This design was run with modified .lib files in place of the original ASAP7 PDK's. Gate delays, capacitances and power were changed (see the excerpt below), so these are not the results of the original ASAP7. The PDK's .lef, .gds and wire RC files are unchanged.

### src/rtl/bcd_serial_sub.sv
// bcd_serial_sub: digit-serial packed-BCD subtractor, one digit per clock, LSD first.
//   clk   - rising-edge clock
//   rst_n - asynchronous active-low reset
//   start - request a subtraction (honoured only while idle)
//   a, b  - minuend / subtrahend, packed BCD, digit 0 in [3:0]
//   bin   - borrow in, applied at digit 0
//   d     - BCD difference (10's complement when negative)
//   bout  - borrow out of the most significant digit
//   busy  - high while digits are being processed
//   done  - one-cycle completion pulse
//   err   - an accepted operand digit was greater than 9
module bcd_serial_sub #(
    parameter int DIGITS = 4
) (
    input  logic                  clk,
    input  logic                  rst_n,
    input  logic                  start,
    input  logic [4*DIGITS-1:0]   a,
    input  logic [4*DIGITS-1:0]   b,
    input  logic                  bin,
    output logic [4*DIGITS-1:0]   d,
    output logic                  bout,
    output logic                  busy,
    output logic                  done,
    output logic                  err
);
    localparam int W  = 4 * DIGITS;
    localparam int IW = DIGITS > 1 ? $clog2(DIGITS) : 1;
    typedef enum logic [1:0] {IDLE, SUB, DONE} state_t;
    state_t         state;
    logic [W-1:0]   op_a;
    logic [W-1:0]   op_b;
    logic [W-1:0]   acc;
    logic [W-1:0]   acc_nxt;
    logic           borrow;
    logic [IW-1:0]  idx;
    logic signed [5:0] t;
    logic           neg;
    logic [3:0]     dig;
    logic           bad;
    // Operands shift right each cycle so the current digit is always [3:0];
    // result digits enter acc from the top so the LSD ends up at [3:0].
    always_comb begin
        t       = 6'(op_a[3:0]) - 6'(op_b[3:0]) - 6'(borrow);
        neg     = t < 0;
        dig     = neg ? 4'(t + 6'sd10) : t[3:0];
        acc_nxt = W'({dig, acc} >> 4);
    end
    always_comb begin
        bad = 1'b0;
        for (int i = 0; i < DIGITS; i++)
            if (a[4*i +: 4] > 4'd9 || b[4*i +: 4] > 4'd9) bad = 1'b1;
    end
    always_ff @(posedge clk or negedge rst_n) begin
        if (!rst_n) begin
            state  <= IDLE;
            op_a   <= '0;
            op_b   <= '0;
            acc    <= '0;
            borrow <= 1'b0;
            idx    <= '0;
            d      <= '0;
            bout   <= 1'b0;
            busy   <= 1'b0;
            done   <= 1'b0;
            err    <= 1'b0;
        end else begin
            case (state)
                IDLE: if (start) begin
                    op_a   <= a;
                    op_b   <= b;
                    borrow <= bin;
                    idx    <= '0;
                    acc    <= '0;
                    err    <= bad;
                    busy   <= 1'b1;
                    state  <= SUB;
                end
                SUB: begin
                    op_a   <= op_a >> 4;
                    op_b   <= op_b >> 4;
                    borrow <= neg;
                    acc    <= acc_nxt;
                    idx    <= idx + 1'b1;
                    if (idx == IW'(DIGITS - 1)) begin
                        state <= DONE;
                        busy  <= 1'b0;
                        done  <= 1'b1;
                        d     <= acc_nxt;
                        bout  <= neg;
                    end
                end
                DONE: begin
                    done  <= 1'b0;
                    state <= IDLE;
                end
                default: state <= IDLE;
            endcase
        end
    end
endmodule

### config.mk
export PLATFORM = asap7
export DESIGN_NAME = bcd_serial_sub
export DESIGN_NICKNAME = d
export VERILOG_FILES = /design/src/rtl/bcd_serial_sub.sv
export SDC_FILE = /design/constraint.sdc
export NUM_CORES = 1
export LEC_CHECK = 0
export BUFFER_PORTS_ARGS = -buffer_cell BUFx2_ASAP7_75t_R
export CORE_MARGIN = 1.5
export CORE_UTILIZATION = 33
export CORNER = WC
export CTS_CLUSTER_DIAMETER = 10
export DETAILED_ROUTE_END_ITERATION = 10
export PLACE_DENSITY = 0.57
export SYNTH_ARGS = -nofsm -noshare
export SYNTH_HDL_FRONTEND = slang
export SYNTH_SLANG_ARGS = --single-unit
export WC_NLDM_LIB_FILES = /design/modified/asap7sc7p5t_AO_RVT_SS_nldm_211120.lib /design/modified/asap7sc7p5t_INVBUF_RVT_SS_nldm_220122.lib /design/modified/asap7sc7p5t_OA_RVT_SS_nldm_211120.lib /design/modified/asap7sc7p5t_SIMPLE_RVT_SS_nldm_211120.lib /design/modified/asap7sc7p5t_SEQ_RVT_SS_nldm_220123.lib
### constraint.sdc
# times in ps, capacitances in fF
create_clock -name clk -period 1170 [get_ports clk]
set_clock_uncertainty 10 [all_clocks]
set_input_delay 292.5 -clock clk [delete_from_list [all_inputs] [get_ports clk]]
set_output_delay 292.5 -clock clk [all_outputs]
set_load 0.5 [all_outputs]
### asap7_excerpts/config.mk
# From asap7/config.mk (excerpt)
# The design's config.mk overrides what is set with ?=.
export DONT_USE_CELLS          = *x1p*_ASAP7* *xp*_ASAP7*
export DONT_USE_CELLS          += SDF* ICG*
export IO_PLACER_H             ?= M4
export IO_PLACER_V             ?= M5
export MIN_ROUTING_LAYER       ?= M2
export MIN_CLK_ROUTING_LAYER   ?= M4
export MAX_ROUTING_LAYER       ?= M7
### asap7_excerpts/tech.lef
# From asap7/lef/asap7_tech_1x_201209.lef (excerpt)
LAYER M1
  TYPE ROUTING ;
  DIRECTION VERTICAL ;
  PITCH 0.036 ;
  WIDTH 0.018 ;
END M1
LAYER M2
  TYPE ROUTING ;
  DIRECTION HORIZONTAL ;
  WIDTH 0.018 ;
  PITCH 0.045 0.036 ;
END M2
LAYER M3
  TYPE ROUTING ;
  DIRECTION VERTICAL ;
  PITCH 0.036 ;
  WIDTH 0.018 ;
END M3
LAYER M4
  TYPE ROUTING ;
  DIRECTION HORIZONTAL ;
  PITCH 0.048 ;
  WIDTH 0.024 ;
END M4
LAYER M5
  TYPE ROUTING ;
  DIRECTION VERTICAL ;
  PITCH 0.048 ;
  WIDTH 0.024 ;
END M5
LAYER M6
  TYPE ROUTING ;
  DIRECTION HORIZONTAL ;
  PITCH 0.064 ;
  WIDTH 0.032 ;
END M6
LAYER M7
  TYPE ROUTING ;
  DIRECTION VERTICAL ;
  PITCH 0.064 ;
  WIDTH 0.032 ;
  TYPE ROUTING ;
  DIRECTION VERTICAL ;
END M7
# From asap7/lef/asap7sc7p5t_28_R_1x_220121a.lef (excerpt)
SITE asap7sc7p5t
  CLASS CORE ;
  SIZE 0.054 BY 0.270 ;
END asap7sc7p5t
### asap7_excerpts/setRC.tcl
# From asap7/setRC.tcl (excerpt)
# kohm/um and fF/um, for estimates until the routed wires are extracted.
set_layer_rc -layer M2 -resistance 4.62311E-02 -capacitance 1.84542E-01
set_layer_rc -layer M3 -resistance 3.63251E-02 -capacitance 1.53955E-01
set_layer_rc -layer M4 -resistance 2.03083E-02 -capacitance 1.89434E-01
set_layer_rc -layer M5 -resistance 1.93005E-02 -capacitance 1.71593E-01
set_layer_rc -layer M6 -resistance 1.18619E-02 -capacitance 1.76146E-01
set_layer_rc -layer M7 -resistance 1.25311E-02 -capacitance 1.47030E-01
set_wire_rc -signal -resistance 3.23151E-02 -capacitance 1.73323E-01
set_wire_rc -clock -resistance 5.13971E-02 -capacitance 1.44549E-01
### asap7_excerpts/modified/cells.lib
/* modified .lib (not the original values) */
/* An excerpt, not the whole library; the values are the modified ones that the flow read. It holds,
   for a selection of cell families, the type with the most instances after synthesis (run 1). Some
   cells of the worst setup path after layout (run 1) are included. Delay tables are given for some
   arcs of that path, cut to the rows and columns near its slews and loads. Where several tables fit
   an arc's edges, the slowest sets its delay; tables that set no delay on this path are left out.
   Further tables are examples, with their first few index points only. Units and nominal
   conditions, the same in each file, are given once. Other cells, attributes and tables are
   omitted. */
/* /design/modified/asap7sc7p5t_AO_RVT_SS_nldm_211120.lib (modified) */
library (asap7sc7p5t_AO_RVT_SS_nldm_211120) {
  delay_model : table_lookup;
  capacitive_load_unit (1,ff);
  leakage_power_unit : "1pW";
  time_unit : "1ps";
  voltage_unit : "1V";
  nom_voltage : 0.63;
  lu_table_template (delay_template_7x7_x1) {
    variable_1 : input_net_transition;
    variable_2 : total_output_net_capacitance;
  }
  power_lut_template (power_template_7x7_x1) {
    variable_1 : input_transition_time;
    variable_2 : total_output_net_capacitance;
  }
  cell (AOI21x1_ASAP7_75t_R) {
    area : 0.11664;
    leakage_power () {
      value : 1085.26;
    }
    pin (Y) {
      direction : output;
      function : "(!A1 * !B) + (!A2 * !B)";
      internal_power () {
        related_pin : "B";
        when : "(!A1 * !A2)";
        rise_power (power_template_7x7_x1) {
          index_1 ("5, 10, 20");
          index_2 ("0.36, 0.72");
          values ( \
            "0.300978, 0.304664", \
            "0.295791, 0.297745", \
            "0.289805, 0.291729" \
          );
        }
      }
    }
    pin (A1) {
      direction : input;
      capacitance : 1.22505;
    }
    pin (A2) {
      direction : input;
      capacitance : 1.05357;
    }
    pin (B) {
      direction : input;
      capacitance : 1.26896;
    }
  }
  cell (AOI221x1_ASAP7_75t_R) {
    area : 0.20412;
    pin (Y) {
      direction : output;
      function : "(!A1 * !B1 * !C) + (!A1 * !B2 * !C) + (!A2 * !B1 * !C) + (!A2 * !B2 * !C)";
      timing () {
        related_pin : "A2";
        timing_sense : negative_unate;
        timing_type : combinational;
        when : "(A1 * !B1 * !B2 * !C)";
        cell_fall (delay_template_7x7_x1) {
          index_1 ("20, 40, 80, 160");
          index_2 ("1.44, 2.88, 5.76");
          values ( \
            "30.078, 42.2384, 66.1918", \
            "34.9602, 47.2989, 71.203", \
            "44.1504, 57.3397, 81.3675", \
            "58.5647, 74.1657, 100.851" \
          );
        }
      }
    }
    pin (A1) {
      direction : input;
      capacitance : 0.976851;
    }
    pin (A2) {
      direction : input;
      capacitance : 0.923116;
    }
    pin (B1) {
      direction : input;
      capacitance : 0.978339;
    }
    pin (B2) {
      direction : input;
      capacitance : 0.930857;
    }
    pin (C) {
      direction : input;
      capacitance : 0.971779;
    }
  }
}
/* /design/modified/asap7sc7p5t_INVBUF_RVT_SS_nldm_220122.lib (modified) */
library (asap7sc7p5t_INVBUF_RVT_SS_nldm_211120) {
  lu_table_template (delay_template_7x7_x1) {
    variable_1 : input_net_transition;
    variable_2 : total_output_net_capacitance;
  }
  cell (BUFx2_ASAP7_75t_R) {
    area : 0.0729;
    leakage_power () {
      value : 924.091;
    }
    pin (Y) {
      direction : output;
      function : "A";
      timing () {
        related_pin : "A";
        timing_sense : positive_unate;
        timing_type : combinational;
        cell_rise (delay_template_7x7_x1) {
          index_1 ("5, 10, 20");
          index_2 ("1.44, 2.88, 5.76");
          values ( \
            "26.3597, 32.0812, 42.5146", \
            "28.4085, 34.1556, 44.4817", \
            "32.2888, 37.984, 48.4271" \
          );
        }
      }
    }
    pin (A) {
      direction : input;
      capacitance : 0.65845;
    }
  }
  cell (INVx1_ASAP7_75t_R) {
    area : 0.04374;
    leakage_power () {
      value : 360.651;
    }
    pin (Y) {
      direction : output;
      function : "!A";
      timing () {
        related_pin : "A";
        timing_sense : negative_unate;
        timing_type : combinational;
        cell_fall (delay_template_7x7_x1) {
          index_1 ("80, 160, 320");
          index_2 ("2.88, 5.76, 11.52");
          values ( \
            "48.8709, 68.0918, 99.1882", \
            "66.7026, 93.9861, 132.972", \
            "91.3456, 129.46, 184.653" \
          );
        }
      }
    }
    pin (A) {
      direction : input;
      capacitance : 0.735033;
    }
  }
}
/* /design/modified/asap7sc7p5t_OA_RVT_SS_nldm_211120.lib (modified) */
library (asap7sc7p5t_OA_RVT_SS_nldm_211120) {
  lu_table_template (delay_template_7x7_x1) {
    variable_1 : input_net_transition;
    variable_2 : total_output_net_capacitance;
  }
  cell (OA21x2_ASAP7_75t_R) {
    area : 0.10206;
    leakage_power () {
      value : 1622.19;
    }
    pin (Y) {
      direction : output;
      function : "(A1 * B) + (A2 * B)";
      timing () {
        related_pin : "A1";
        timing_sense : positive_unate;
        timing_type : combinational;
        cell_rise (delay_template_7x7_x1) {
          index_1 ("5, 10");
          index_2 ("1.44, 2.88, 5.76");
          values ( \
            "24.4598, 29.1596, 37.3625", \
            "25.7, 30.4063, 38.6119" \
          );
        }
      }
    }
    pin (A1) {
      direction : input;
      capacitance : 0.548915;
    }
    pin (A2) {
      direction : input;
      capacitance : 0.580929;
    }
    pin (B) {
      direction : input;
      capacitance : 0.568821;
    }
  }
}
/* /design/modified/asap7sc7p5t_SIMPLE_RVT_SS_nldm_211120.lib (modified) */
library (asap7sc7p5t_SIMPLE_RVT_SS_nldm_211120) {
  lu_table_template (delay_template_7x7_x1) {
    variable_1 : input_net_transition;
    variable_2 : total_output_net_capacitance;
  }
  power_lut_template (power_template_7x7_x1) {
    variable_1 : input_transition_time;
    variable_2 : total_output_net_capacitance;
  }
  cell (AND3x1_ASAP7_75t_R) {
    area : 0.08748;
    leakage_power () {
      value : 859.446;
    }
    pin (Y) {
      direction : output;
      function : "(A * B * C)";
      timing () {
        related_pin : "A";
        timing_sense : positive_unate;
        timing_type : combinational;
        cell_rise (delay_template_7x7_x1) {
          index_1 ("5, 10");
          index_2 ("0.72, 1.44, 2.88");
          values ( \
            "26.214, 30.9827, 39.2558", \
            "27.2035, 31.9441, 40.2408" \
          );
        }
      }
    }
    pin (A) {
      direction : input;
      capacitance : 0.482828;
    }
    pin (B) {
      direction : input;
      capacitance : 0.449797;
    }
    pin (C) {
      direction : input;
      capacitance : 0.449102;
    }
  }
  cell (FAx1_ASAP7_75t_R) {
    area : 0.20412;
    leakage_power () {
      value : 2356.74;
    }
    pin (CON) {
      direction : output;
      function : "(!A * !B) + (!A * !CI) + (!B * !CI)";
    }
    pin (SN) {
      direction : output;
      function : "(A * B * !CI) + (A * !B * CI) + (!A * B * CI) + (!A * !B * !CI)";
    }
    pin (A) {
      direction : input;
      capacitance : 2.00089;
    }
    pin (B) {
      direction : input;
      capacitance : 2.18933;
    }
    pin (CI) {
      direction : input;
      capacitance : 1.66136;
    }
  }
  cell (MAJx2_ASAP7_75t_R) {
    area : 0.13122;
    pin (Y) {
      direction : output;
      function : "(A * B) + (A * C) + (B * C)";
      timing () {
        related_pin : "C";
        timing_sense : positive_unate;
        timing_type : combinational;
        when : "(!A * B)";
        cell_fall (delay_template_7x7_x1) {
          index_1 ("20, 40");
          index_2 ("1.44, 2.88, 5.76");
          values ( \
            "42.8444, 47.9593, 56.3153", \
            "47.8575, 52.9632, 61.2924" \
          );
        }
      }
    }
    pin (A) {
      direction : input;
      capacitance : 0.661497;
    }
    pin (B) {
      direction : input;
      capacitance : 1.24501;
    }
    pin (C) {
      direction : input;
      capacitance : 1.05032;
    }
  }
  cell (NAND2x1_ASAP7_75t_R) {
    area : 0.08748;
    leakage_power () {
      value : 887.313;
    }
    pin (Y) {
      direction : output;
      function : "(!A) + (!B)";
      timing () {
        related_pin : "B";
        timing_sense : negative_unate;
        timing_type : combinational;
        cell_rise (delay_template_7x7_x1) {
          index_1 ("20, 40, 80");
          index_2 ("0.72, 1.44");
          values ( \
            "25.4446, 32.3636", \
            "33.503, 42.6122", \
            "44.621, 57.0027" \
          );
        }
      }
      internal_power () {
        related_pin : "B";
        rise_power (power_template_7x7_x1) {
          index_1 ("5, 10, 20");
          index_2 ("0.72, 1.44, 2.88");
          values ( \
            "0.287991, 0.296999, 0.303552", \
            "0.276164, 0.287443, 0.295255", \
            "0.266979, 0.273063, 0.284452" \
          );
        }
      }
    }
    pin (A) {
      direction : input;
      capacitance : 1.08213;
    }
    pin (B) {
      direction : input;
      capacitance : 1.0816;
    }
  }
  cell (NOR3x1_ASAP7_75t_R) {
    area : 0.16038;
    leakage_power () {
      value : 1214.4;
    }
    pin (Y) {
      direction : output;
      function : "(!A * !B * !C)";
      timing () {
        related_pin : "A";
        timing_sense : negative_unate;
        timing_type : combinational;
        cell_rise (delay_template_7x7_x1) {
          index_1 ("5, 10");
          index_2 ("0.72, 1.44");
          values ( \
            "14.4522, 19.4601", \
            "15.5605, 20.6227" \
          );
        }
      }
    }
    pin (A) {
      direction : input;
      capacitance : 1.57055;
    }
    pin (B) {
      direction : input;
      capacitance : 1.52241;
    }
    pin (C) {
      direction : input;
      capacitance : 1.46511;
    }
  }
  cell (OR3x1_ASAP7_75t_R) {
    area : 0.08748;
    pin (Y) {
      direction : output;
      function : "(A) + (B) + (C)";
      timing () {
        related_pin : "A";
        timing_sense : positive_unate;
        timing_type : combinational;
        cell_fall (delay_template_7x7_x1) {
          index_1 ("40, 80");
          index_2 ("0.72, 1.44");
          values ( \
            "59.4999, 66.1985", \
            "70.9885, 78.2519" \
          );
        }
      }
    }
    pin (A) {
      direction : input;
      capacitance : 0.510736;
    }
    pin (B) {
      direction : input;
      capacitance : 0.47514;
    }
    pin (C) {
      direction : input;
      capacitance : 0.475624;
    }
  }
  cell (OR4x1_ASAP7_75t_R) {
    area : 0.10206;
    leakage_power () {
      value : 898.667;
    }
    pin (Y) {
      direction : output;
      function : "(A) + (B) + (C) + (D)";
    }
    pin (A) {
      direction : input;
      capacitance : 0.515209;
    }
    pin (B) {
      direction : input;
      capacitance : 0.474188;
    }
    pin (C) {
      direction : input;
      capacitance : 0.470443;
    }
    pin (D) {
      direction : input;
      capacitance : 0.4882;
    }
  }
  cell (TIEHIx1_ASAP7_75t_R) {
    area : 0.04374;
    leakage_power () {
      value : 0.993098;
    }
    pin (H) {
      direction : output;
      function : "1";
    }
  }
  cell (XOR2x2_ASAP7_75t_R) {
    area : 0.16038;
    leakage_power () {
      value : 2402.82;
    }
    pin (Y) {
      direction : output;
      function : "(A * !B) + (!A * B)";
      timing () {
        related_pin : "A";
        timing_sense : positive_unate;
        timing_type : combinational;
        when : "!B";
        cell_rise (delay_template_7x7_x1) {
          index_1 ("5, 10");
          index_2 ("1.44, 2.88");
          values ( \
            "32.3966, 38.3846", \
            "33.8251, 39.8003" \
          );
        }
      }
    }
    pin (A) {
      direction : input;
      capacitance : 0.804892;
    }
    pin (B) {
      direction : input;
      capacitance : 0.856098;
    }
  }
}
/* /design/modified/asap7sc7p5t_SEQ_RVT_SS_nldm_220123.lib (modified) */
library (asap7sc7p5t_SEQ_RVT_SS_nldm_220123) {
  lu_table_template (delay_template_7x7) {
    variable_1 : input_net_transition;
    variable_2 : total_output_net_capacitance;
  }
  power_lut_template (passive_power_template_7x1) {
    variable_1 : input_transition_time;
  }
  cell (DFFASRHQNx1_ASAP7_75t_R) {
    area : 0.37908;
    leakage_power () {
      value : 2042.24;
    }
    pin (QN) {
      direction : output;
      function : "IQN";
      timing () {
        related_pin : "CLK";
        timing_sense : non_unate;
        timing_type : rising_edge;
        cell_fall (delay_template_7x7) {
          index_1 ("20, 40");
          index_2 ("2.88, 5.76");
          values ( \
            "143.357, 170.271", \
            "152.415, 179.31" \
          );
        }
      }
    }
    pin (CLK) {
      direction : input;
      capacitance : 0.499079;
      internal_power () {
        when : "(!D * !RESETN * !SETN * !QN)";
        rise_power (passive_power_template_7x1) {
          index_1 ("5, 10, 20");
          values ( \
            "0.229249, 0.227552, 0.224862" \
          );
        }
      }
    }
    pin (D) {
      direction : input;
      capacitance : 0.606983;
    }
    pin (RESETN) {
      direction : input;
      capacitance : 0.809629;
    }
    pin (SETN) {
      direction : input;
      capacitance : 1.18037;
    }
    ff (IQN,IQNN) {
      clear : "!SETN";
      clocked_on : "CLK";
      next_state : "!D";
      preset : "!RESETN";
    }
  }
}
# results with the modified .lib
After elaboration in Yosys (flattened, before gate mapping)
Cells that the tools add are included.

storage, ports and cells
  register bits = 73
  input bits = 36
  word-level logic and storage cells = 65

cells by class
  $add $sub $neg = 4
  $lt $le $gt $ge = 9
  equality and inequality tests = 5
  muxes and demuxes = 23
  reduce and logical (&&, ||, !) cells = 13

operator list
  operator                                              count
  case mux 16 bit (2 select lines)                      3
  2-to-1 mux 16 bit                                     3
  greater-than comparator 4 bit, second input constant  8
  AND reduction 2 bit                                   5
  2-to-1 mux 1 bit                                      8
  case mux 2 bit (2 select lines)                       2
  < comparator 6 x 1 -> 1 bit, second input constant    1
  2-to-1 mux 2 bit                                      3
  case mux 1 bit (2 select lines)                       3
  subtractor 5 x 2 -> 6 bit                             1
  subtractor 4 x 4 -> 5 bit                             1
  adder 4 bit, second input constant                    1
  == test 2 bit, second input constant                  2
  logical OR 1 bit                                      4
  2-to-1 mux 4 bit                                      1
  inequality test 2 bit, second input constant          2
  nonzero test 2 bit                                    2
  AND reduction 3 bit                                   1
  adder 2 x 1 -> 2 bit, second input constant           1
  == test 2 x 1 -> 1 bit, second input constant         1
  zero test 2 bit                                       1

Logic depth before layout (Yosys ltp)
Gate-level depths: netlist (run 1).

  depth in word-level cells = 6
  gate-level depth with buffers = 11
  gate-level depth less buffers = 10

Worst setup path before layout (run 1)
OpenSTA, ideal clock, no wires.

  path kind = reg2reg
  from = reg op_b[1]
  to = reg acc[15]
  setup time = 51.3 ps
  arrival = 588.9 ps
  data required time = 1108.7 ps
  slack = 519.8 ps
  stages on the path, launching flop included = 12
  buffers on the path = 1
  clock period less this slack = 650.2 ps
  cells stage by stage = DFFASRHQNx1 -> INVx1 -> OR2x2 -> BUFx2 -> NAND2x1 -> MAJx2 -> FAx1 -> INVx1 -> OR3x1 -> NAND2x1 -> AOI221x1 -> OAI22x1

between the ends
  word-level cells in the longest chain between the ends = 5
  elaborated cells between the ends (all ways) = 6

RTL lines
  what                                                        RTL line  source
  from (decl)                                                 32        logic [W-1:0] op_b;
  from (signal assigned)                                      81        op_b <= op_b >> 4;
  subtractor 4 x 4 -> 5 bit *                                 44        t = 6'(op_a[3:0]) - 6'(op_b[3:0]) - 6'(borrow);
  subtractor 5 x 2 -> 6 bit *                                 44
  < comparator 6 x 1 -> 1 bit or adder 4 bit (tied branches)  45, 46
  2-to-1 mux 4 bit *                                          46        dig = neg ? 4'(t + 6'sd10) : t[3:0];
  case mux 16 bit (2 select lines) *                          68        case (state)
  to (signal assigned)                                        83        acc <= acc_nxt;
  to (decl)                                                   33        logic [W-1:0] acc;

Every way passes the cells marked *; elsewhere a longest branch is shown, timed or not.
A chain may end at the register's enable or synchronous reset.

Final worst setup path (run 1)
  from = reg op_b[0]
  to = reg d[15]

between the ends
  word-level cells in the longest chain between the ends = 4
  elaborated cells between the ends (all ways) = 5

RTL lines
  what                                                        RTL line  source
  subtractor 4 x 4 -> 5 bit *                                 44
  subtractor 5 x 2 -> 6 bit *                                 44
  < comparator 6 x 1 -> 1 bit or adder 4 bit (tied branches)  45, 46
  2-to-1 mux 4 bit *                                          46
  to (signal assigned)                                        89        d <= acc_nxt;
  to (decl)                                                   21        output logic [4*DIGITS-1:0] d,

Marks and branches as above.

The excerpt's cells in the synthesized netlist (run 1)
cells by type
  cell              count  area of all instances (sq um)
  DFFASRHQNx1       69     26.157
  INVx1             43     1.881
  NAND2x1           42     3.674
  OA21x2            28     2.858
  AOI21x1           27     3.149
  BUFx2             15     1.094
  AND3x1            5      0.437
  XOR2x2            4      0.642
  OR4x1             4      0.408
  OR3x1             4      0.350
  FAx1              2      0.408
  AOI221x1          1      0.204
  NOR3x1            1      0.160
  MAJx2             1      0.131
  TIEHIx1           1      0.044
  other types (18)  80     9.725
  all cells         327    51.322

Cell delays on the worst setup path of the routed design (run 1)
Loads are pin plus wire capacitance. Wire resistance can move a delay away from a plain table lookup.

start of the path
  path kind = reg2reg
  clock arrival at the launching flip-flop = 105.1 ps

arcs
  cell         timing arc  transitions   input wire delay (ps)  input transition (ps)  load (fF)  cell delay (ps)  output arrival (ps)
  DFFASRHQNx1  CLK -> QN   rise -> fall  0.0                    37.0                   5.32       173.6            278.7
  INVx1        A -> Y      fall -> rise  0.4                    112.1                  0.49       29.6             308.7
  AO22x1       A1 -> Y     rise -> rise  0.0                    37.2                   5.08       64.9             373.6
  NAND2x1      A -> Y      rise -> fall  0.3                    78.3                   1.17       38.3             412.2
  MAJx2        C -> Y      fall -> fall  0.1                    36.2                   1.80       48.1             460.5
  FAx1         CI -> CON   fall -> rise  0.2                    21.3                   2.99       58.2             518.8
  INVx1        A -> Y      rise -> fall  0.1                    116.2                  3.07       58.3             577.2
  OR3x1        A -> Y      fall -> fall  0.2                    65.1                   1.32       72.5             649.9
  NAND2x1      B -> Y      fall -> rise  0.1                    31.7                   1.18       35.4             685.4
  AOI221x1     A2 -> Y     rise -> fall  0.1                    52.7                   2.24       44.8             730.4
  AOI21x1      A2 -> Y     fall -> rise  0.1                    64.6                   0.75       24.9             755.4

end of the path
  arrival = 755.5 ps
  data required time = 1222.7 ps
  slack = 467.2 ps

# results with the modified .lib
==> results.cfg, run 1 <==
[power_and_ir_drop]
total_power_mw = 0.422
switchingPower_mw = 0.147
p_seq_share_pct = 28.8
vdd_drop_max_v = 0.00191
powerDensity_nw_per_um2 = 6810
power.internal_mw = 0.274
swShare_pct = 34.9
p_clk_share_pct = 15.0
pwr-share-comb_pct = 56.2
p_leak_nw = 281

[floorplanning]
initial_core_util_pct = 34.0
core-area_um2 = 151
pin_count = 56
die_w_um = 15.5
die_h_um = 15.5
dieArea_um2 = 239
row_count = 45

[timing]
slew_viol_final = 0
fin_crit_sh_pct = 60.1
hold_violations = 0
period_needed_ps = 703
finalSetupTns_ps = 0
rsz0062_at_grt = no
max_slew_margin_pct = 21.0
timing.fmax_mhz = 1420
worstMarginPinSlew_ps = 253
setup_viol = 0

[drt]
drt-m2-wl_um = 406
routed_wl_um = 975
drc_errors = 0
wl_m4_um = 80
drtIter0Drc = 102
via_per_inst = 6.21
vias = 3368
wl_m3_um = 463
drtAntennaViolNets = 0
drtPass1Iterations = 3
wl_per_cell_um = 1.80

[run]
cap_viol_max_count = 0

[critical_path]
critPathArrivalTime_ps = 755
path_cells = INVx1 -> AO22x1 -> NAND2x1 -> MAJx2 -> FAx1 -> INVx1 -> OR3x1 -> NAND2x1 -> AOI221x1 -> AOI21x1
path_delay_family = flip-flops
crit_type = reg2reg
reg2reg_slack_ps = 467
critical_path.max_stage_delay_ps = 174
end_kind = flop
crit_fanout = 5
critPathSlowestCell = DFFASRHQNx1
worstPathRequired_ps = 1223
cp_num_buf_inv = 2
start_kind = flop

[clock_network]
cts-htree-levels = 3
cts_tree = done
clk_path_buf_depth = 2
cts.sinks = 69
cts_root_buffer = BUFx4
cts_resized = 0
cts_hold_buf = 0
postCtsSetupRepairBufs = 0
insertion_delay_ps = 106
cts_buffers = 9
cts.clk_slew.worst_paths_ps = 40

[yosys]
post-synth-top-count-cell = DFFASRHQNx1
synthCells = 327
synthArstFlopShare_pct = 100
synth_ff_type = DFFASRHQNx1
synth_top_area_share_pct = 51.0
synth_cell_types = 33
synth_area_um2 = 51.3
synth_area_leader_cell = DFFASRHQNx1
ys_seq_elements = 69
synth_area_leaders = DFFASRHQNx1, NAND2x1, AOI21x1
synthTopCellsByCount = DFFASRHQNx1, INVx1, NAND2x1, OA21x2, AOI21x1
yosys_warnings = 1
ys_seq_area_share_pct = 51.0
syn_area_per_cell_um2 = 0.157

[cells_and_area]
final_nets = 485
drive_gt1_share_pct = 32.5
n_antenna_cell = 0
area_growth_syn_to_layout_pct = 20.7

[global_route]
grt_remaining_overflow = 0
gr-usage-all-layers_pct = 5.20
grt_max_degree = 52
grt_pass1_wl_mm = 1.63
grt_pass1_vias = 3234

[placed_design]
dp.final_hpwl_um = 704
routabilityCongestion = 0.509
io_buffers = 55

[outcome]
outcome = finished clean

[worst_hold_path]
hold_path_class = reg2reg
## path summary, 6_finish.rpt
path	cells past startpoint	from	endpoint
setup / recovery	10	op_b[0]$_DFFE_PN0P_	d[15]$_DFFE_PN0P_
hold / removal	1	op_a[6]$_DFFE_PN0P_	op_a[6]$_DFFE_PN0P_
setup reg to reg	10	op_b[0]$_DFFE_PN0P_	d[15]$_DFFE_PN0P_
hold reg to reg	1	op_a[6]$_DFFE_PN0P_	op_a[6]$_DFFE_PN0P_
max in group asynchronous	2	rst_n	op_b[2]$_DFFE_PN0P_
min in group asynchronous	1	rst_n	d[12]$_DFFE_PN0P_
## power by group through the flow
stage	registers [mW]	logic (mW)	clock network, mW
after detailed placement	0.124	0.239	0
after CTS	0.122	0.239	0.0639
after global placement	0.124	0.237	0
after global routing	0.124	0.250	0.0657
final	0.122	0.237	0.0632
after floorplan	0.120	0.212	0
## sequential cells by signal, summed over array words and instances, names as in the netlist
| register | cells |
|---|---|
| acc | 12 |
| borrow | 1 |
| bout | 1 |
| busy | 1 |
| d | 16 |
| done | 1 |
| err | 1 |
| idx | 2 |
| op_a | 16 |
| op_b | 16 |
| state | 2 |
## kinds of logic (layout without fill, tap and decap cells)
group | Yosys count | count (layout) | share of synthesized area [%]
AO/OA/AOI/OAI | 119 | 119 | 27.6
flip-flops | 69 | 69 | 51.0
AND/OR/NAND/NOR | 68 | 68 | 12.1
buffers and inverters | 61 | 118 | 6.31
XOR/XNOR | 6 | 6 | 1.88
adder cells (fa/ha/maj) | 3 | 3 | 1.05
other | 1 | 69 | 0.0852
## per-stage QoR
step	hold slack [ps]	util, %	worst slack, ps	std cells	cell area, um^2
after global placement	95.1	39.7	498	526	59.9
after detailed placement	94.7	39.7	474	526	59.9
after global routing	97.6	41.1	435	542	62.0
after floorplan	91.5	-	520	395	54.3
final	94.0	41.1	467	542	62.0
after CTS	94.8	41.1	472	542	62.0
## cell type report
class / instances / area, um^2
Clock inverter: 1 / 0.0875
Timing Repair Buffer: 59 / 4.34
Fill cell: 773 / 88.9
Clock buffer: 15 / 1.95
Multi-Input combinational cell: 196 / 21.9
Inverter: 43 / 1.90
Tap cell: 90 / 2.62
Sequential cell: 69 / 26.2
Tie cell: 69 / 3.02
## layer usage
metal / vias up / track usage [%] / part of all wire [%]
M1: 1292 / - / -
M2: 1930 / 11.5 / 42
M3: 122 / 9.88 / 47
M4: 24 / 2.96 / 8.2
M5: 0 / 1.19 / 2.5
M6: 0 / 0 / 0
M7: - / 0 / 0
## worst register-to-register path: cells and delay by family (launching register included)
kind | cells | stage delay (ps)
compound gates | 3 | 135
flops | 1 | 174
simple gates | 3 | 147
fa+ha+maj | 2 | 107
buf+inv | 2 | 88
## layout by cell type, fill, tap and decap left out, types with 3 or more instances in the layout
cell	count
AND2x2	4
OAI22x1	10
XOR2x2	4
AO21x1	9
OR2x2	4
AO22x1	11
BUFx10	3
OA211x2	24
OA21x2	28
BUFx2	58
DFFASRHQNx1	69
INVx1	42
NAND2x1	42
OR3x1	4
BUFx4	10
TIEHIx1	69
OR4x1	4
AOI21x1	27
AND3x1	5
Power figures use the tool's default switching activity.
==> run 2: changes to the inputs <==
PLACE_DENSITY = 0.58   (was 0.57)
clock period = 596 ps   (was 1170 ps; I/O delays follow)
# results with the modified .lib
==> results.cfg, run 2 (synthesis results as in run 1) <==
[cells_and_area]
nFillCells = 762
n_antenna_cell = 0
seq_area_um2 = 26.2
mostFrequentLayoutCells = BUFx2, DFFASRHQNx1, TIEHIx1
instances_no_fill = 557
final_nets = 501
area_growth_syn_to_layout_pct = 23.0
multi_input_area_um2 = 22.0
final_area_um2 = 63.1
reg.largest.list = d x16, op_a x16, op_b x16
drive_gt1_share_pct = 35.1
final_common_cell = BUFx2

[power_and_ir_drop]
pwr-share-comb_pct = 59.6
swShare_pct = 34.7
powerDensity_nw_per_um2 = 13500
p_seq_share_pct = 27.7
power.internal_mw = 0.554
p_leak_nw = 291
p_clk_share_pct = 12.7
vdd_drop_max_v = 0.00291
switchingPower_mw = 0.295

[critical_path]
critPathArrivalTime_ps = 645
crit_fanout = 3
start_kind = flop
crit_type = reg2reg
end_kind = flop
reg2reg_slack_ps = 4
worstPathRequired_ps = 649

[drt]
wl_per_cell_um = 1.79
routed_wl_um = 996
via_per_inst = 6.19
drtIter0Drc = 103
vias = 3446
drtPass1Iterations = 4
drtAntennaViolNets = 0
drc_errors = 0

[clock_network]
cts_tree = done
cts.clk_slew.worst_paths_ps = 37
cts_resized = 0
cts.sinks = 69
cts-htree-levels = 3
clk_path_buf_depth = 2
cts_hold_buf = 0
cts_root_buffer = BUFx4
insertion_delay_ps = 105
cts_buffers = 9

[floorplanning]
initial_core_util_pct = 34.0
die_w_um = 15.5
pin_count = 56
dieArea_um2 = 239
die_h_um = 15.5
row_count = 45
core-area_um2 = 151

[placed_design]
dp.final_hpwl_um = 733
placed_area_um2 = 61.3
io_buffers = 55
routabilityCongestion = 0.537
dp_cells = 541

[timing]
timing.fmax_mhz = 1690
slew_viol_final = 0
setup_viol = 0
hold_violations = 0
period_needed_ps = 592
rsz0062_at_grt = yes
worstMarginPinSlew_ps = 183
hold-worst-slack_ps = 47.1
max_slew_margin_pct = 42.7
fin_crit_sh_pct = 99.3

[worst_hold_path]
hold_path_class = in2async

[global_route]
grt_pass1_vias = 3199
grt_max_degree = 49
grt_remaining_overflow = 0
grt_pass1_wl_mm = 1.62
gr-usage-all-layers_pct = 5.21

[outcome]
outcome = finished clean

[run]
cap_viol_max_count = 0
[run 2: what timing repair did]
item,4_1_cts,5_1_grt
setup endpoints to repair,5,2
endpoints found under the hold margin,0,0
setup buffers,1,0
pin swaps,1,0
[run 2: cell type report]
cell class	instances	area share (%)
sequential	69	41.4
timing repair buffer	75	9.10
clock buffer	15	2.73
multi-input combinational	196	34.8
inverter	43	3.00
tap	90	4.16
tie	69	4.78
[run 2: path summary, 6_finish.rpt]
path / from / cells after the start / to
max: op_b[1]$_DFFE_PN0P_ / 10 / acc[15]$_DFFE_PN0P_
min: rst_n / 1 / d[0]$_DFFE_PN0P_
max reg2reg: op_b[1]$_DFFE_PN0P_ / 10 / acc[15]$_DFFE_PN0P_
min reg2reg: op_b[4]$_DFFE_PN0P_ / 1 / op_b[4]$_DFFE_PN0P_
max in group asynchronous: rst_n / 2 / op_a[12]$_DFFE_PN0P_
min in group clk: b[12] / 2 / op_b[12]$_DFFE_PN0P_
[run 2: stage by stage]
| step | power [mW] | TNS, ps | setup WS (ps) | utilization, % |
|---|---|---|---|---|
| CTS | 0.855 | 0 | 3.33 | 41.8 |
| detailed placement | 0.741 | -75.1 | -29.2 | 40.6 |
| global route | 0.882 | -33.0 | -17.0 | 41.8 |
| floorplan | 0.657 | -124 | -41.2 | - |
| global placement | 0.736 | -13.7 | -8.99 | 40.6 |
| finish | 0.849 | 0 | 4.16 | 41.8 |
[run 2: power by group through the flow]
stage	Combinational, mW	Clock, mW	Sequential (mW)
after floorplan	0.422	0	0.236
after global placement	0.498	0	0.238
after detailed placement	0.502	0	0.239
after CTS	0.509	0.110	0.236
after global routing	0.530	0.114	0.238
final	0.506	0.108	0.235
[run 2: worst max-delay path, cell delays in order, from the launching register on]
cell	delay, ps
DFFASRHQNx1	132
INVx1	33
OR2x2	54
NAND2x2	23
MAJx2	45
FAx1	40
INVx1	45
OR3x1	67
NAND2x1	32
AOI221x1	44
OAI22x1	24
[run 2: layer usage]
layer | track usage (%) | vias to the layer above | routed length [um]
M1 | - | 1323 | -
M2 | 11.4 | 1938 | 392
M3 | 9.76 | 157 | 477
M4 | 3.13 | 28 | 102
M5 | 1.33 | 0 | 24
M6 | 0 | 0 | 0
M7 | 0 | - | 0
==> run 3: changes to the inputs <==
CTS_CLUSTER_SIZE = 30   (was unset)
GPL_ROUTABILITY_DRIVEN = 0   (was unset)
SETUP_SLACK_MARGIN = 20.0   (was unset)
# results with the modified .lib
==> results.cfg, run 3 (synthesis results as in run 1) <==
[critical_path]
crit_type = reg2reg
worstPathRequired_ps = 649
start_kind = flop
crit_fanout = 3
reg2reg_depth = 10
end_kind = flop
critPathArrivalTime_ps = 645

[clock_network]
cts_tree = done
cts-htree-levels = 3
cts.sinks = 69
clk_path_buf_depth = 2
cts_buffers = 9
cts_hold_buf = 0
insertion_delay_ps = 105
cts_root_buffer = BUFx4
cts.clk_slew.worst_paths_ps = 37

[drt]
drtAntennaViolNets = 0
routed_wl_um = 996
wl_per_cell_um = 1.79
vias = 3447
drtIter0Drc = 106
drc_errors = 0
drtPass1Iterations = 4
via_per_inst = 6.19

[global_route]
grt_remaining_overflow = 0
grt_most_used_layer = M2
grt_max_degree = 49
use_m4_pct = 3.13
grt_pass1_vias = 3199
grt_pass1_wl_mm = 1.62
gr-usage-all-layers_pct = 5.21
use_m2_pct = 11.4
m3_usage_pct = 9.76

[timing]
rsz0062_at_grt = yes
finalSetupTns_ps = 0
hold_violations = 0
worstMarginPinSlew_ps = 183
period_needed_ps = 592
setup_viol = 0
timing.fmax_mhz = 1690
layout_setup_ws_ps = 3.90
slew_viol_final = 0
max_slew_margin_pct = 42.7
fin_crit_sh_pct = 99.3

[cells_and_area]
n_antenna_cell = 0
multi_input_area_um2 = 22.0
final_nets = 501
area_growth_syn_to_layout_pct = 23.0
nFillCells = 762
reg.largest.list = d x16, op_a x16, op_b x16
instances_no_fill = 557
drive_gt1_share_pct = 35.3
final_common_cell = BUFx2
fin_util_pct = 41.8
seq_area_um2 = 26.2
mostFrequentLayoutCells = BUFx2, DFFASRHQNx1, TIEHIx1
final_area_um2 = 63.1

[floorplanning]
pin_count = 56
initial_core_util_pct = 34.0
core-area_um2 = 151
die_w_um = 15.5
dieArea_um2 = 239
row_count = 45
die_h_um = 15.5

[run]
cap_viol_max_count = 0

[placed_design]
pre_cts_slack_ps = -29.2
placed_area_um2 = 61.3
io_buffers = 55
dp.final_hpwl_um = 733
dp_cells = 541

[power_and_ir_drop]
powerDensity_nw_per_um2 = 13500
vdd_drop_max_v = 0.00291
p_leak_nw = 291

[worst_hold_path]
hold_path_class = in2async

[outcome]
outcome = finished clean
[run 3: cell count changes in the layout (fill, tap and decap cells not counted)]
cell | previous run | this run
INVx1 | 42 | 41
INVx2 | 1 | 2
[run 3: repair_timing]
action	4_1_cts	5_1_grt
resized for setup	0	1
setup endpoints to repair	6	6
setup buffers	1	0
pin swaps	2	0
gates cloned	0	0
[run 3: metrics by stage]
step,hold WS [ps],total power [mW]
finish,47.1,0.850
global route,39.7,0.883
CTS,44.9,0.855
detailed placement,96.5,0.741
global placement,95.4,0.736
floorplan,91.5,0.657
[run 3: area by class of cell]
| cell class | count | share of cell area, % |
|---|---|---|
| Sequential cell | 69 | 41.4 |
| Multi-Input combinational cell | 196 | 34.8 |
| Timing Repair Buffer | 75 | 9.10 |
| Tie cell | 69 | 4.78 |
| Tap cell | 90 | 4.16 |
| Inverter | 43 | 3.03 |
| Clock buffer | 15 | 2.73 |
[run 3: power by group]
part | internal, mW | total, mW | switching (mW)
logic | 0.290 | 0.507 | 0.217
registers | 0.196 | 0.235 | 0.0388
clock network | 0.0685 | 0.108 | 0.0396
total | 0.554 | 0.850 | 0.296
[run 3: layer usage]
metal	wire [um]	part of all wire, %
M2	392	39
M3	477	48
M4	101	10
M5	24	2.4
M6	0	0
M7	0	0
[run 3: critical path, stage by stage (launching register included)]
cell         delay (ps)
DFFASRHQNx1         132
INVx1                33
OR2x2                54
NAND2x2              23
MAJx2                45
FAx1                 40
INVx1                45
OR3x1                67
NAND2x1              32
AOI221x1             44
OAI22x1              24
[run 3: final timing paths]
kind / startpoint / endpoint / slack (ps)
min reg2reg: op_b[4]$_DFFE_PN0P_ / op_b[4]$_DFFE_PN0P_ / 95
max reg2reg: op_b[1]$_DFFE_PN0P_ / acc[15]$_DFFE_PN0P_ / 4
max in group asynchronous: rst_n / op_a[12]$_DFFE_PN0P_ / 373
max: op_b[1]$_DFFE_PN0P_ / acc[15]$_DFFE_PN0P_ / 4
min: rst_n / d[0]$_DFFE_PN0P_ / 47
min in group clk: b[12] / op_b[12]$_DFFE_PN0P_ / 49
